`config.mk`:
```
export PLATFORM = ihp-sg13g2
export DESIGN_NAME = div_issue_flat
export DESIGN_NICKNAME = d
export VERILOG_FILES = /design/src/rtl/div_issue_if.sv /design/src/rtl/div_issue.sv /design/src/flat_wrapper.sv
export SDC_FILE = /design/constraint.sdc
export NUM_CORES = 1
export LEC_CHECK = 0
export ABC_AREA = 1
export BUFFER_PORTS_ARGS = -buffer_cell sg13g2_buf_2
export CAP_MARGIN = 20
export CORE_MARGIN = 17
export CORE_UTILIZATION = 55
export DETAILED_ROUTE_END_ITERATION = 10
export GPL_TIMING_DRIVEN = 0
export PLACE_DENSITY = 0.89
export SYNTH_ARGS = -nofsm -noshare
export SYNTH_HDL_FRONTEND = slang
export SYNTH_SLANG_ARGS = --single-unit
```
`constraint.sdc`:
```
create_clock -name clk -period 3.8 [get_ports clk]
set_clock_uncertainty 0.05 [all_clocks]
set_input_delay 0.38 -clock clk [delete_from_list [all_inputs] [get_ports clk]]
set_output_delay 0.38 -clock clk [all_outputs]
set_load 0.02 [all_outputs]
```
`src/rtl/div_issue_if.sv`:
```
// Issue/completion bus for div_issue: reservation-station side, CDB side and the div32 side.
interface div_issue_if #(parameter int TAG_W = 4);
  logic             flush;
  logic             in_valid;
  logic             in_ready;
  logic [1:0]       in_op;
  logic [31:0]      in_a;
  logic [31:0]      in_b;
  logic [TAG_W-1:0] in_tag;
  logic             out_valid;
  logic             out_ready;
  logic [31:0]      out_data;
  logic [TAG_W-1:0] out_tag;
  logic             div_in_en;
  logic [31:0]      div_a;
  logic [31:0]      div_b;
  logic             div_signed;
  logic             div_idle;
  logic             div_out_en;
  logic [31:0]      div_q;
  logic [31:0]      div_rem;

  modport slave (
    input  flush, in_valid, in_op, in_a, in_b, in_tag, out_ready,
           div_idle, div_out_en, div_q, div_rem,
    output in_ready, out_valid, out_data, out_tag,
           div_in_en, div_a, div_b, div_signed
  );

  modport master (
    output flush, in_valid, in_op, in_a, in_b, in_tag, out_ready,
           div_idle, div_out_en, div_q, div_rem,
    input  in_ready, out_valid, out_data, out_tag,
           div_in_en, div_a, div_b, div_signed
  );
endinterface

```
`src/rtl/div_issue.sv`:
```
// DIV/DIVU/REM/REMU issue front-end for div32: resolves x/0 and signed overflow locally,
// drains results of flushed divisions. Optional one-entry result cache: DIV_RESULT_CACHE_EN.
module div_issue #(
  parameter int TAG_W = 4
) (
  input logic        clk,
  input logic        rst,
  div_issue_if.slave bus
);
  localparam logic [31:0] INT_MIN = 32'h8000_0000;

  typedef enum logic [1:0] {IDLE, BUSY, DONE, DRAIN} state_e;

  state_e           state_q;
  logic [TAG_W-1:0] tag_q;
  logic             is_rem_q;
  logic             out_valid_q;
  logic [31:0]      out_data_q;
  logic             div_in_en_q;
  logic [31:0]      div_a_q;
  logic [31:0]      div_b_q;
  logic             div_signed_q;

  logic             rdy;
  logic             accept;
  logic             by_zero;
  logic             sgn_ovf;
  logic             cache_hit;
  logic [31:0]      hit_data;

  // Architectural results for the two cases div32 cannot produce.
  function automatic logic [31:0] corner_result(input logic is_rem, input logic zero_div,
                                                input logic [31:0] a);
    if (zero_div) return is_rem ? a : 32'hFFFF_FFFF;
    return is_rem ? 32'h0 : INT_MIN;
  endfunction

  assign rdy     = (state_q == IDLE) && bus.div_idle && !bus.flush && !rst;
  assign accept  = bus.in_valid && rdy;
  assign by_zero = (bus.in_b == 32'h0);
  assign sgn_ovf = !bus.in_op[0] && (bus.in_a == INT_MIN) && (bus.in_b == 32'hFFFF_FFFF);

`ifdef DIV_RESULT_CACHE_EN
  logic [31:0] c_a_q;
  logic [31:0] c_b_q;
  logic [31:0] c_quo_q;
  logic [31:0] c_rem_q;
  logic        c_sgn_q;
  logic        c_vld_q;

  // Only divisions that complete into DONE are remembered; drained ones never are.
  always_ff @(posedge clk or posedge rst) begin
    if (rst) begin
      c_vld_q <= 1'b0;
      c_sgn_q <= 1'b0;
      c_a_q   <= '0;
      c_b_q   <= '0;
      c_quo_q <= '0;
      c_rem_q <= '0;
    end else if (state_q == BUSY && bus.div_out_en && !bus.flush) begin
      c_vld_q <= 1'b1;
      c_sgn_q <= div_signed_q;
      c_a_q   <= div_a_q;
      c_b_q   <= div_b_q;
      c_quo_q <= bus.div_q;
      c_rem_q <= bus.div_rem;
    end
  end

  assign cache_hit = c_vld_q && (bus.in_a == c_a_q) && (bus.in_b == c_b_q)
                     && (!bus.in_op[0] == c_sgn_q);
  assign hit_data  = bus.in_op[1] ? c_rem_q : c_quo_q;
`else
  assign cache_hit = 1'b0;
  assign hit_data  = 32'h0;
`endif

  always_ff @(posedge clk or posedge rst) begin
    if (rst) begin
      state_q      <= IDLE;
      tag_q        <= '0;
      is_rem_q     <= 1'b0;
      out_valid_q  <= 1'b0;
      out_data_q   <= '0;
      div_in_en_q  <= 1'b0;
      div_a_q      <= '0;
      div_b_q      <= '0;
      div_signed_q <= 1'b0;
    end else begin
      div_in_en_q <= 1'b0;
      case (state_q)
        IDLE: begin
          if (accept) begin
            tag_q    <= bus.in_tag;
            is_rem_q <= bus.in_op[1];
            if (by_zero || sgn_ovf) begin
              out_data_q  <= corner_result(bus.in_op[1], by_zero, bus.in_a);
              out_valid_q <= 1'b1;
              state_q     <= DONE;
            end else if (cache_hit) begin
              out_data_q  <= hit_data;
              out_valid_q <= 1'b1;
              state_q     <= DONE;
            end else begin
              div_a_q      <= bus.in_a;
              div_b_q      <= bus.in_b;
              div_signed_q <= !bus.in_op[0];
              div_in_en_q  <= 1'b1;
              state_q      <= BUSY;
            end
          end
        end
        BUSY: begin
          // div32 cannot be aborted: a flush mid-division waits it out in DRAIN.
          if (bus.flush) begin
            state_q <= bus.div_out_en ? IDLE : DRAIN;
          end else if (bus.div_out_en) begin
            out_data_q  <= is_rem_q ? bus.div_rem : bus.div_q;
            out_valid_q <= 1'b1;
            state_q     <= DONE;
          end
        end
        DONE: begin
          if (bus.flush || bus.out_ready) begin
            out_valid_q <= 1'b0;
            state_q     <= IDLE;
          end
        end
        DRAIN: begin
          if (bus.div_out_en) state_q <= IDLE;
        end
        default: state_q <= IDLE;
      endcase
    end
  end

  assign bus.in_ready   = rdy;
  assign bus.out_valid  = out_valid_q;
  assign bus.out_data   = out_data_q;
  assign bus.out_tag    = tag_q;
  assign bus.div_in_en  = div_in_en_q;
  assign bus.div_a      = div_a_q;
  assign bus.div_b      = div_b_q;
  assign bus.div_signed = div_signed_q;
endmodule
```
`src/flat_wrapper.sv`:
```
// flat-port wrapper written by rule: the top's interface ports become plain ports
module div_issue_flat 
#(
  parameter int TAG_W = 4
)
  (clk, rst, bus_flush, bus_in_valid, bus_in_op, bus_in_a, bus_in_b, bus_in_tag, bus_out_ready, bus_div_idle, bus_div_out_en, bus_div_q, bus_div_rem, bus_in_ready, bus_out_valid, bus_out_data, bus_out_tag, bus_div_in_en, bus_div_a, bus_div_b, bus_div_signed);
  div_issue_if #(.TAG_W(TAG_W)) bus_i ();
  input logic clk;
  input logic rst;
  input wire logic [$bits(bus_i.flush)-1:0] bus_flush;
  input wire logic [$bits(bus_i.in_valid)-1:0] bus_in_valid;
  input wire logic [$bits(bus_i.in_op)-1:0] bus_in_op;
  input wire logic [$bits(bus_i.in_a)-1:0] bus_in_a;
  input wire logic [$bits(bus_i.in_b)-1:0] bus_in_b;
  input wire logic [$bits(bus_i.in_tag)-1:0] bus_in_tag;
  input wire logic [$bits(bus_i.out_ready)-1:0] bus_out_ready;
  input wire logic [$bits(bus_i.div_idle)-1:0] bus_div_idle;
  input wire logic [$bits(bus_i.div_out_en)-1:0] bus_div_out_en;
  input wire logic [$bits(bus_i.div_q)-1:0] bus_div_q;
  input wire logic [$bits(bus_i.div_rem)-1:0] bus_div_rem;
  output wire logic [$bits(bus_i.in_ready)-1:0] bus_in_ready;
  output wire logic [$bits(bus_i.out_valid)-1:0] bus_out_valid;
  output wire logic [$bits(bus_i.out_data)-1:0] bus_out_data;
  output wire logic [$bits(bus_i.out_tag)-1:0] bus_out_tag;
  output wire logic [$bits(bus_i.div_in_en)-1:0] bus_div_in_en;
  output wire logic [$bits(bus_i.div_a)-1:0] bus_div_a;
  output wire logic [$bits(bus_i.div_b)-1:0] bus_div_b;
  output wire logic [$bits(bus_i.div_signed)-1:0] bus_div_signed;
  assign bus_i.flush = bus_flush;
  assign bus_i.in_valid = bus_in_valid;
  assign bus_i.in_op = bus_in_op;
  assign bus_i.in_a = bus_in_a;
  assign bus_i.in_b = bus_in_b;
  assign bus_i.in_tag = bus_in_tag;
  assign bus_i.out_ready = bus_out_ready;
  assign bus_i.div_idle = bus_div_idle;
  assign bus_i.div_out_en = bus_div_out_en;
  assign bus_i.div_q = bus_div_q;
  assign bus_i.div_rem = bus_div_rem;
  assign bus_in_ready = bus_i.in_ready;
  assign bus_out_valid = bus_i.out_valid;
  assign bus_out_data = bus_i.out_data;
  assign bus_out_tag = bus_i.out_tag;
  assign bus_div_in_en = bus_i.div_in_en;
  assign bus_div_a = bus_i.div_a;
  assign bus_div_b = bus_i.div_b;
  assign bus_div_signed = bus_i.div_signed;
  div_issue #(.TAG_W(TAG_W)) u_core (.clk(clk), .rst(rst), .bus(bus_i));
endmodule
```
Word level (Yosys, flattened, before mapping)
Cells that the tools add are included.

cells by class
  equal/unequal tests = 12
  muxes and demuxes = 31
  bitwise operators = 1
  reduce and logical (&&, ||, !) cells = 20

operators by type and width
  operator                                       number
  two-way mux 32 bit                             9
  == test 32 bit, second input constant          2
  one-hot mux 32 bit (2 select lines)            1
  logical NOT 32 bit                             1
  two-way mux 2 bit                              7
  two-way mux 1 bit                              12
  != test 2 bit, second input constant           4
  one-hot mux 2 bit (4 select lines)             1
  logical AND 1 bit                              6
  AND reduction 6 bit                            1
  AND reduction 5 bit                            1
  == test 2 bit, second input constant           2
  != test 2 x 1 -> 1 bit, second input constant  2
  AND reduction 4 bit                            1
  logical NOT 1 bit                              3
  != test 3 bit, second input constant           1
  one-hot mux 1 bit (3 select lines)             1
  AND reduction 3 bit                            1
  nonzero test 3 bit                             1
  == test 2 x 1 -> 1 bit, second input constant  1
  logical NOT 2 bit                              1
  logical OR 1 bit                               2
  AND reduction 2 bit                            1
  nonzero test 2 bit                             1
  NOT 1 bit                                      1

word-level totals
  register bits after elaboration = 106
  output and inout port bits = 104
  logic and storage cells = 73

Longest topological paths before layout
Gate-level depths: netlist of run 1.

  depth after elaboration = 11
  mapped depth = 13

Worst setup path before layout of run 1
No wires, ideal clock.

  path type = input -> register
  from = input port bus_div_idle
  to = register u_core.div_a_q[0], in the netlist u_core.bus.div_a[0]
  library setup time = 0.120 ns
  data arrival time = 1.240 ns
  slack = 2.390 ns
  cell stages on the path = 12
  path buffers = 4
  cell sequence = inv_1 > nor3_1 > and2_2 > nand2_2 > buf_4 > inv_4 > nand4_1 > buf_4 > buf_8 > buf_16 > nand2_2 > nand2_1

on the way
  word-level cells in the longest chain between the ends = 5

ends and longest elaborated chain
  item                             line                source
  from (decl)                      flat_wrapper.sv:17  input wire logic [$bits(bus_i.div_idle)-1:0] bus_div_idle;
  logical AND 1 bit (3 in series)  div_issue.sv:38     assign rdy = (state_q == IDLE) && bus.div_idle && !bus.flush && !rst;
  net bus_in_ready                 flat_wrapper.sv:21  output wire logic [$bits(bus_i.in_ready)-1:0] bus_in_ready;
  logical AND 1 bit                div_issue.sv:39     assign accept = bus.in_valid && rdy;
  AND reduction 3 bit (no line)    -
  to (signal assigned)             div_issue.sv:105    div_a_q <= bus.in_a;
  to (decl)                        div_issue.sv:20     logic [31:0] div_a_q;

The timed path passes the listed nets, and every way through them passes these cells.
A chain may end at the register's enable or synchronous reset.

Final worst setup path of run 1
  from = register u_core.state_q[1]
  to = register u_core.div_signed_q, in the netlist u_core.bus.div_signed

on the way
  word-level cells in the longest chain between the ends = 6

ends and longest elaborated chain
  item                             line                              source
  from (decl)                      div_issue.sv:14                   state_e state_q;
  from (signal assigned)           div_issue.sv:116                  state_q <= bus.div_out_en ? IDLE : DRAIN;
  logical NOT 2 bit *              div_issue.sv:38, div_issue.sv:91
  logical AND 1 bit (3 in series)  div_issue.sv:38
  logical AND 1 bit                div_issue.sv:39
  AND reduction 3 bit (no line) *  -
  to (signal assigned)             div_issue.sv:107                  div_signed_q <= !bus.in_op[0];
  to (decl)                        div_issue.sv:22                   logic div_signed_q;

Mark *: on every way between the ends. The rest lies on a longest branch, timed or not.

==> flow_summary.toml, run 1 <==
[clock_network]
cts-buffers-inserted = 17
post-cts-setup-buffers = 0
root_buffer = "buf_8"
clk_latency_ps = 300
cts_hold_buf = 0
cts_resized = 0
cts_tree = "built"
cts.path.max_buffers = 2
path_clk_slew_ps = 30
cts_num_sinks = 106
htreeDepth = 4

[yosys]
syn_nets = 909
syn_inst = 768
ys_ff_latch = 106
netlist_area_um2 = 11280
synth_cell_types = 28
avgSynthCellArea_um2 = 14.69
yosysSeqAreaShare_pct = 46.02
yosys_warnings = 1

[cells_and_area]
drive_gt1_share_pct = 36.64
fin_area_um2 = 14810
n_antenna_cell = 0
fin_nets = 1245
areaGrowthSynthToFinish_pct = 31.23

[worst_setup_path]
cp_slowest_cell = "buf_1"
arrival_ps = 2290
crit_top_cell = "buf_1"
cp_top_family = "buffers and inverters"
cp_cell_sequence = "nor2_2 -> buf_8 -> and2_2 -> nand2_2 -> buf_4 -> buf_1 -> inv_4 -> nand4_1 -> buf_4 -> buf_8 -> buf_1 -> buf_16 -> buf_1 -> nand2_2 -> nand2_1"
crit_fanout = 8
crit_type = "flip-flop to flip-flop"
critPathRequiredTime_ps = 3920
start_kind = "flip-flop"
path_buf_inv = 9
crit_path_end_kind = "flip-flop"
max_stage_delay_ps = 300

[timing]
fin_crit_sh_pct = 57.15
max_freq_ghz = 0.4604
setup_tns_ps = 0
rsz0062_at_grt = "no"
tightestPinTransition_ps = 373.7
drv_fanout = 1
hold_viol_final = 0
slew-limit-headroom_pct = 85.10
final-max-slew-violation-count = 0
finalCriticalPeriod_ps = 2172
setup_viol = 0

[global_routing]
grt_pass1_wl_mm = 47.75
grt_antenna_before_repair = 0
grt_max_degree = 17
grt_pass1_vias = 6681
gr-total-overflow = 0
grt.total_usage_pct = 13.64

[routing]
initialDrtViolationCount = 441
avgRoutedWirePerCell_um = 28.95
wl_metal4_mm = 1.787
vias = 6583
wl_metal2_mm = 15.67
routed.top_layer = "Metal5"
via_per_inst = 5.941
drc = 0
dr_wl_metal3_mm = 14.56
wirelength_mm = 32.08
first_pass_iters = 5
antenna_left = 0

[floorplan]
core-area_um2 = 19940
nWellTaps = 0
io_pins = 245
die_h_um = 177.2
dieWidth_um = 177.2
initial_utilization_pct = 56.59
die_area_um2 = 31410
rows = 37

[placement]
place_area_um2 = 14030
hpwl_mm = 26.55
portBuffers = 243
place.gp.congestion = 0.5937

[run]
maxCapViolations = 0

[run_status]
status = "finished, violations left"
violations = "fanout limit"

[power]
p_leak_nw = 425.9
cellPowerDensity_nw_per_um2 = 301.6
vdd.ir_drop.worst_mv = 7.904

[min_path]
worstHoldPathType = "input pin to flip-flop"
## through the flow
stage	hold slack (ps)	util, %	total power (W)	setup slack (ps)	std cells
global route	162.1	74.27	0.004642	1486	1108
global placement	225.4	67.65	0.003415	546.3	1011
finish	200.3	74.27	0.004465	1628	1108
CTS	180.2	74.27	0.004466	1631	1108
floorplan	274.2	-	0.002906	1340	768
detailed placement	228.1	70.34	0.003501	1475	1085
## kinds of logic (layout without fill, tap and decap cells)
family	Yosys count	after routing	synth area share, %
flip-flops	106	106	46.02
buffers and inverters	95	435	8.345
AND/OR/NAND/NOR	460	460	36.23
AO/OA/AOI/OAI	103	103	8.763
multiplexers	4	4	0.6432
## synthesized netlist by cell type (all sizes together)
| cell | n | area (um2) |
|---|---|---|
| nand2 | 267 | 2279 |
| dfrbpq | 106 | 5193 |
| nand4 | 68 | 740.3 |
| nor2 | 64 | 504.4 |
| buf | 63 | 760.2 |
| a21oi | 49 | 450.0 |
| nand3 | 41 | 372.0 |
| o21ai | 40 | 362.9 |
| inv | 32 | 181.4 |
| a21o | 13 | 165.1 |
| nand2b | 13 | 117.9 |
| mux2 | 4 | 72.58 |
| nor3 | 3 | 34.47 |
| and2 | 2 | 19.96 |
| a22oi | 1 | 10.85 |
| nor2b | 1 | 9.072 |
| nor4 | 1 | 10.89 |
## power breakdown
group | internal [W] | switching [W]
Combinational | 0.000505 | 0.000775
Clock | 0.000635 | 0.000330
Sequential | 0.00206 | 0.000160
Total | 0.00320 | 0.00127
## per-layer routing
| metal | up-vias | track usage [%] |
|---|---|---|
| Metal5 | - | 0 |
| Metal3 | 266 | 21.67 |
| Metal2 | 3010 | 33.45 |
| Metal4 | 4 | 0.8187 |
| Metal1 | 3303 | - |
## path summary, 6_finish.rpt
path	start	end	slack, ps	cells after the start
hold / removal	bus_div_out_en	u_core.state_q[0]$_DFFE_PP0P_	200	2
setup / recovery	u_core.state_q[1]$_DFFE_PP0P_	u_core.bus.div_signed$_DFFE_PP0P_	1630	15
max in group asynchronous	rst	u_core.bus.out_data[20]$_DFFE_PP0P_	2490	6
hold reg to reg	u_core.bus.out_data[2]$_DFFE_PP0P_	u_core.bus.out_data[2]$_DFFE_PP0P_	230	2
min in group asynchronous	rst	u_core.bus.out_data[8]$_DFFE_PP0P_	540	4
setup reg to reg	u_core.state_q[1]$_DFFE_PP0P_	u_core.bus.div_signed$_DFFE_PP0P_	1630	15
## worst register-to-register path, delay by kind of cell, from the launching register on
family | cells | stage delay [ps]
AND/OR/NAND/NOR | 6 | 400
buffers and inverters | 9 | 1380
flip-flops | 1 | 230
## layout make-up
class                           instances  area, um2
Clock buffer                           17      749.3
Multi-Input combinational cell        567       5149
Fill cell                             943       5131
Timing Repair Buffer                  317       2742
Inverter                               32      181.4
Sequential cell                       106       5193
Clock inverter                          6      32.66
Buffer                                 63      760.2
## sequential cells by signal, summed over array words and instances (netlist names)
signal                 count
u_core.bus.div_in_en       1
u_core.bus.out_tag         4
u_core.bus.out_valid       1
u_core.bus.div_a          32
u_core.state_q             2
u_core.bus.div_b          32
u_core.is_rem_q            1
u_core.bus.div_signed      1
u_core.bus.out_data       32
## layout by cell type (no fill, tap or decap)
master	instances
nand2_2	94
buf_8	8
nand2b_1	13
nand4_1	68
o21ai_1	40
inv_1	36
buf_16	19
buf_1	101
nor4_1	1
nor3_1	2
a21oi_1	48
inv_4	1
a21oi_2	1
nor2b_1	1
nor2_1	53
buf_4	5
a22oi_1	1
and2_1	1
nand2_1	173
buf_2	264
a21o_1	13
mux2_1	4
nor2_2	11
nor3_2	1
and2_2	1
nand3_1	41
dfrbpq_1	106
inv_2	1
Power figures use the tool's default switching activity.
==> inputs of run 2 (changes only) <==
CORE_UTILIZATION = 47   (was 55)
PLACE_DENSITY = 0.81   (was 0.89)
clock period = 1.8 ns   (was 3.8 ns; I/O delays follow)
==> run 2 against run 1 <==
The flow still finishes with violations (fanout limit). Combinational power is 110% higher. Die area rose by 14%. Count of clock-buffer cells in the layout unchanged. Critical path type is now input pin to flip-flop. Highest routed layer unchanged. Power grew 110%. Sequential power is 110% higher. Non-clock buffer count is 16 higher. Critical endpoint is now u_core.bus.out_data[7]$_DFFE_PP0P_. Largest power group unchanged. Wire length rose by 1.4%. Register-to-register slack worse by 1500 ps. First-iteration DRC count fell by 6.1%.
==> flow_summary.toml, run 2 (synthesized netlist as in run 1, its figures left out) <==
[global_routing]
grt_pass1_wl_mm = 48.38
grt.total_usage_pct = 12.03
grt_antenna_before_repair = 0
grt_pass1_vias = 6717
gr-total-overflow = 0
grt_max_degree = 17

[placement]
place.gp.congestion = 0.5949
portBuffers = 243
hpwl_mm = 26.96
dp_cells = 1086

[min_path]
worstHoldPathType = "input pin to flip-flop"

[worst_setup_path]
arrival_ps = 1840
crit_type = "input pin to flip-flop"
max_stage_delay_ps = 360
cp_slowest_cell = "dlygate4sd3_1"
critPathRequiredTime_ps = 1930
crit_fanout = 8
cp_cell_sequence = "dlygate4sd3_1 -> buf_2 -> nor2_1 -> nand2_1 -> nor2_1 -> nand2_1 -> nor2_2 -> buf_8 -> inv_2 -> nand3_1 -> buf_8 -> nand2_2 -> buf_8 -> buf_2 -> nand2_2 -> nand2_2"
start_kind = "input pin"
crit_path_end_kind = "flip-flop"

[timing]
hold_viol_final = 0
fin_crit_sh_pct = 95.27
slew-limit-headroom_pct = 89.37
final-max-slew-violation-count = 0
fin_hold_ws_ps = 13.71
max_freq_ghz = 0.5831
setup_viol = 0
tightestPinTransition_ps = 266.4
finalCriticalPeriod_ps = 1715
drv_fanout = 1
rsz0062_at_grt = "no"

[floorplan]
nWellTaps = 0
die_area_um2 = 35700
dieWidth_um = 188.9
die_h_um = 188.9
initial_utilization_pct = 48.28
core-area_um2 = 23370
io_pins = 245
rows = 40

[clock_network]
htreeDepth = 4
path_clk_slew_ps = 30
clk_latency_ps = 300
cts-buffers-inserted = 17
cts.path.max_buffers = 2
root_buffer = "buf_8"
cts_num_sinks = 106
cts_tree = "built"

[power]
total_power_w = 0.009460
p_clk_share_pct = 21.5
swShare_pct = 28.38
vdd.ir_drop.worst_mv = 15.13
cellPowerDensity_nw_per_um2 = 626.7
p_leak_nw = 608.5
power.net_switching_w = 0.002685
seq_power_share_pct = 49.5
combPwrFrac_pct = 29.0
p_int_w = 0.006775

[cells_and_area]
finalNonFillerCells = 1124
multi_input_area_um2 = 5153
n_fill_cell = 1268
final_common_cell = "buf_2"
drive_gt1_share_pct = 37.37
areaGrowthSynthToFinish_pct = 33.78
fin_nets = 1261
seq_area_um2 = 5193
n_antenna_cell = 0
final_cell_mix = "270 x buf_2, 173 x nand2_1, 106 x dfrbpq_1, 94 x nand2_2, 94 x buf_1"

[routing]
avgRoutedWirePerCell_um = 28.93
first_pass_iters = 5
via_per_inst = 5.794
drc = 0
wirelength_mm = 32.51
vias = 6513
initialDrtViolationCount = 414
antenna_left = 0

[run]
maxCapViolations = 0

[run_status]
status = "finished, violations left"
violations = "fanout limit"
[run 2: cell count changes in the layout (fill, tap and decap cells not counted), moves of 2 or more]
cell           previous run  this run
dlygate4sd3_1             0        12
buf_1                   101        94
buf_2                   264       270
buf_4                     5         9
inv_1                    36        34
inv_2                     1         3
[run 2: metal layers]
| metal | up-vias | routed length (um) | track usage [%] |
|---|---|---|---|
| Metal5 | - | 34 | 0 |
| Metal3 | 210 | 15090 | 19.77 |
| Metal4 | 4 | 1177 | 0.3489 |
| Metal2 | 2962 | 16210 | 29.06 |
| Metal1 | 3337 | - | - |
[run 2: final cells by class]
class	count	area share (%)
sequential	106	34.40
clock inverter	6	0.2163
multi-input combinational	567	34.13
inverter	32	1.226
clock buffer	17	4.964
buffer	63	5.036
timing repair buffer	333	20.02
[run 2: stage by stage]
| step | setup WS (ps) | setup TNS (ps) | util [%] | cell area (um2) |
|---|---|---|---|---|
| finish | 85.14 | 0 | 64.60 | 15100 |
| floorplan | 434.4 | 0 | - | 11290 |
| global placement | -26.36 | -1209 | 57.73 | 13490 |
| detailed placement | -428.0 | -18270 | 60.05 | 14030 |
| CTS | 6.520 | 0 | 64.24 | 15010 |
| global route | 8.710 | 0 | 64.60 | 15100 |
[run 2: power groups by stage]
stage | registers (W) | logic (W) | clock network, W
after floorplan | 0.00510 | 0.00102 | 0
after global placement | 0.00468 | 0.00254 | 0
after detailed placement | 0.00468 | 0.00272 | 0
after CTS | 0.00468 | 0.00273 | 0.00206
after global routing | 0.00474 | 0.00295 | 0.00215
final | 0.00468 | 0.00274 | 0.00204
[run 2: repair_timing]
| action | CTS | global route |
|---|---|---|
| setup buffers | 0 | 3 |
| setup endpoints to repair | 47 | 60 |
| hold endpoints to repair | 11 | 1 |
| hold buffers | 11 | 1 |
| resized for setup | 7 | 12 |
| pin swaps | 0 | 1 |
[run 2: final timing paths]
check / to / slack (ps) / depth (start not counted) / startpoint
min in group asynchronous: u_core.bus.out_data[8]$_DFFE_PP0P_ / 350 / 4 / rst
min: u_core.bus.div_a[0]$_DFFE_PP0P_ / 10 / 3 / bus_in_a[0]
max reg2reg: u_core.bus.div_b[4]$_DFFE_PP0P_ / 110 / 13 / u_core.state_q[0]$_DFFE_PP0P_
min reg2reg: u_core.bus.out_data[9]$_DFFE_PP0P_ / 240 / 2 / u_core.bus.out_data[9]$_DFFE_PP0P_
max: u_core.bus.out_data[7]$_DFFE_PP0P_ / 90 / 16 / bus_in_b[14]
max in group asynchronous: u_core.bus.div_b[15]$_DFFE_PP0P_ / 730 / 6 / rst
[run 2: critical path, delay by kind of cell]
| kind | cells | cell delay [ps] |
|---|---|---|
| buffers and inverters | 7 | 950 |
| and+or+nand+nor | 9 | 700 |
==> inputs of run 3 (changes only) <==
CORE_MARGIN = 18   (was 17)
HOLD_SLACK_MARGIN = 0.1   (was default)
==> run 3 against run 2 <==
The flow still finishes with violations (fanout limit). First-iteration DRC count is 14% higher. Combinational power is 5% higher. Power is 1.7% higher. Wire length is 9.8% higher. Hold slack better by 100 ps. Register-to-register slack hardly changed. Clock power hardly changed. Design area is 6.3% higher. Non-clock buffer count is 57 higher. Largest cell class unchanged.
==> flow_summary.toml, run 3 (synthesized netlist as in run 1, its figures left out) <==
[clock_network]
root_buffer = "buf_8"
cts_num_sinks = 106
htreeDepth = 4
cts-buffers-inserted = 17
cts_tree = "built"
clk_latency_ps = 300
cts.path.max_buffers = 2
path_clk_slew_ps = 30

[placement]
hpwl_mm = 27.11
place.gp.congestion = 0.5980
portBuffers = 243
dp_cells = 1085
place_area_um2 = 14030
pre_cts_ws_ps = -335.0

[global_routing]
grtUsagemetal4_pct = 1.421
grt_antenna_before_repair = 0
grt.total_usage_pct = 12.89
grt_pass1_wl_mm = 52.65
gr-total-overflow = 0
grt_max_degree = 17
metal3_usage_pct = 20.09
use_metal2_pct = 31.46
grt-busiest-layer = "Metal2"
grt_pass1_vias = 7099

[power]
p_clk_share_pct = 21.4
swShare_pct = 28.88
vdd.ir_drop.worst_mv = 26.32
p_leak_nw = 583.5
seq_power_share_pct = 48.7
power.net_switching_w = 0.002779
cellPowerDensity_nw_per_um2 = 599.4
p_int_w = 0.006844
combPwrFrac_pct = 29.9

[floorplan]
die_h_um = 190.9
nWellTaps = 0
die_area_um2 = 36460
dieWidth_um = 190.9
rows = 40
core-area_um2 = 23370
io_pins = 245
initial_utilization_pct = 48.28

[cells_and_area]
drive_gt1_share_pct = 35.99
fin_nets = 1318
final_cell_mix = "272 x buf_2, 172 x nand2_1, 106 x dfrbpq_1, 95 x nand2_2, 90 x buf_1"
finalNonFillerCells = 1181
n_antenna_cell = 0
final_common_cell = "buf_2"
areaGrowthSynthToFinish_pct = 42.27
fin_area_um2 = 16050

[timing]
finalCriticalPeriod_ps = 1727
fin_crit_sh_pct = 95.93
slew-limit-headroom_pct = 89.72
tightestPinTransition_ps = 257.8
fin_hold_ws_ps = 115.9
drv_fanout = 1
final-max-slew-violation-count = 0
setup_viol = 0
rsz0062_at_grt = "no"
hold_viol_final = 0
worst_slack_ps = 73.33
setup_tns_ps = 0
max_freq_ghz = 0.5792

[routing]
avgRoutedWirePerCell_um = 30.22
vias = 6982
antenna_left = 0
initialDrtViolationCount = 474
first_pass_iters = 5
drc = 0
via_per_inst = 5.912
wirelength_mm = 35.69

[worst_setup_path]
cp_cell_sequence = "dlygate4sd3_1 -> buf_2 -> nor2_1 -> nand2_1 -> nor2_1 -> nand2_2 -> nor2_2 -> buf_8 -> inv_2 -> nand3_1 -> buf_8 -> nand2_2 -> buf_8 -> buf_2 -> nand2_2 -> nand2_2"
crit_top_cell = "nand2_2"
crit_fanout = 8
crit_type = "input pin to flip-flop"
start_kind = "input pin"
max_stage_delay_ps = 390
cp_slowest_cell = "dlygate4sd3_1"
arrival_ps = 1860
crit_path_end_kind = "flip-flop"
critPathRequiredTime_ps = 1940

[run_status]
violations = "fanout limit"
status = "finished, violations left"

[run]
maxCapViolations = 0

[min_path]
worstHoldPathType = "input pin to flip-flop"
run 3: cell types whose count changed in the layout (fill, tap and decap cells not counted), sizes merged:
cell / previous run / this run
dlygate4sd3: 12 / 70
buf: 401 / 400
run 3: through the flow:
stage                     power [W]  util, %
after global placement     0.007223    57.73
after global routing       0.009992    68.70
after detailed placement   0.007404    60.02
after CTS                  0.009567    68.33
final                      0.009623    68.70
after floorplan            0.006122        -
run 3: repair_timing:
| action | CTS | global route |
|---|---|---|
| endpoints found under the hold margin | 70 | 0 |
| hold buffers | 70 | 0 |
| gates resized for setup | 7 | 18 |
| setup buffers | 0 | 3 |
| pin swaps | 0 | 1 |
| setup endpoints to repair | 71 | 70 |
run 3: final timing paths:
| path | start | end | slack, ps | depth (start not counted) |
|---|---|---|---|---|
| max | bus_in_b[6] | u_core.bus.out_data[15]$_DFFE_PP0P_ | 70 | 16 |
| min reg2reg | u_core.bus.out_data[2]$_DFFE_PP0P_ | u_core.bus.out_data[2]$_DFFE_PP0P_ | 230 | 2 |
| min | bus_in_valid | u_core.is_rem_q$_DFFE_PP0P_ | 120 | 4 |
| min in group asynchronous | rst | u_core.bus.out_data[8]$_DFFE_PP0P_ | 210 | 3 |
| max in group asynchronous | rst | u_core.bus.out_data[14]$_DFFE_PP0P_ | 810 | 5 |
| max reg2reg | u_core.state_q[1]$_DFFE_PP0P_ | u_core.bus.div_a[1]$_DFFE_PP0P_ | 110 | 13 |
run 3: layout make-up:
type,instances,area [um2]
inverter,32,185.1
buffer,63,760.2
fill,1157,7316
sequential,106,5193
clock buffer,17,749.3
multi-input combinational,567,5160
timing repair buffer,390,3974
clock inverter,6,32.66
run 3: routing by layer:
layer	wire [um]	share of wire (%)	up-vias
Metal1	-	-	3454
Metal2	17580	49	3223
Metal3	15770	44	300
Metal4	2276	6.4	5
Metal5	54	0.15	-
run 3: worst max-delay path, delay by kind of cell:
family,cells,cell delay [ps]
buffers and inverters,7,990
AND/OR/NAND/NOR,9,690
run 3: power groups by stage:
| stage | sequential, W | combinational, W | clock [W] |
|---|---|---|---|
| floorplan | 0.00510 | 0.00102 | 0 |
| global placement | 0.00467 | 0.00255 | 0 |
| detailed placement | 0.00468 | 0.00273 | 0 |
| CTS | 0.00467 | 0.00282 | 0.00208 |
| global route | 0.00474 | 0.00307 | 0.00218 |
| finish | 0.00469 | 0.00288 | 0.00206 |
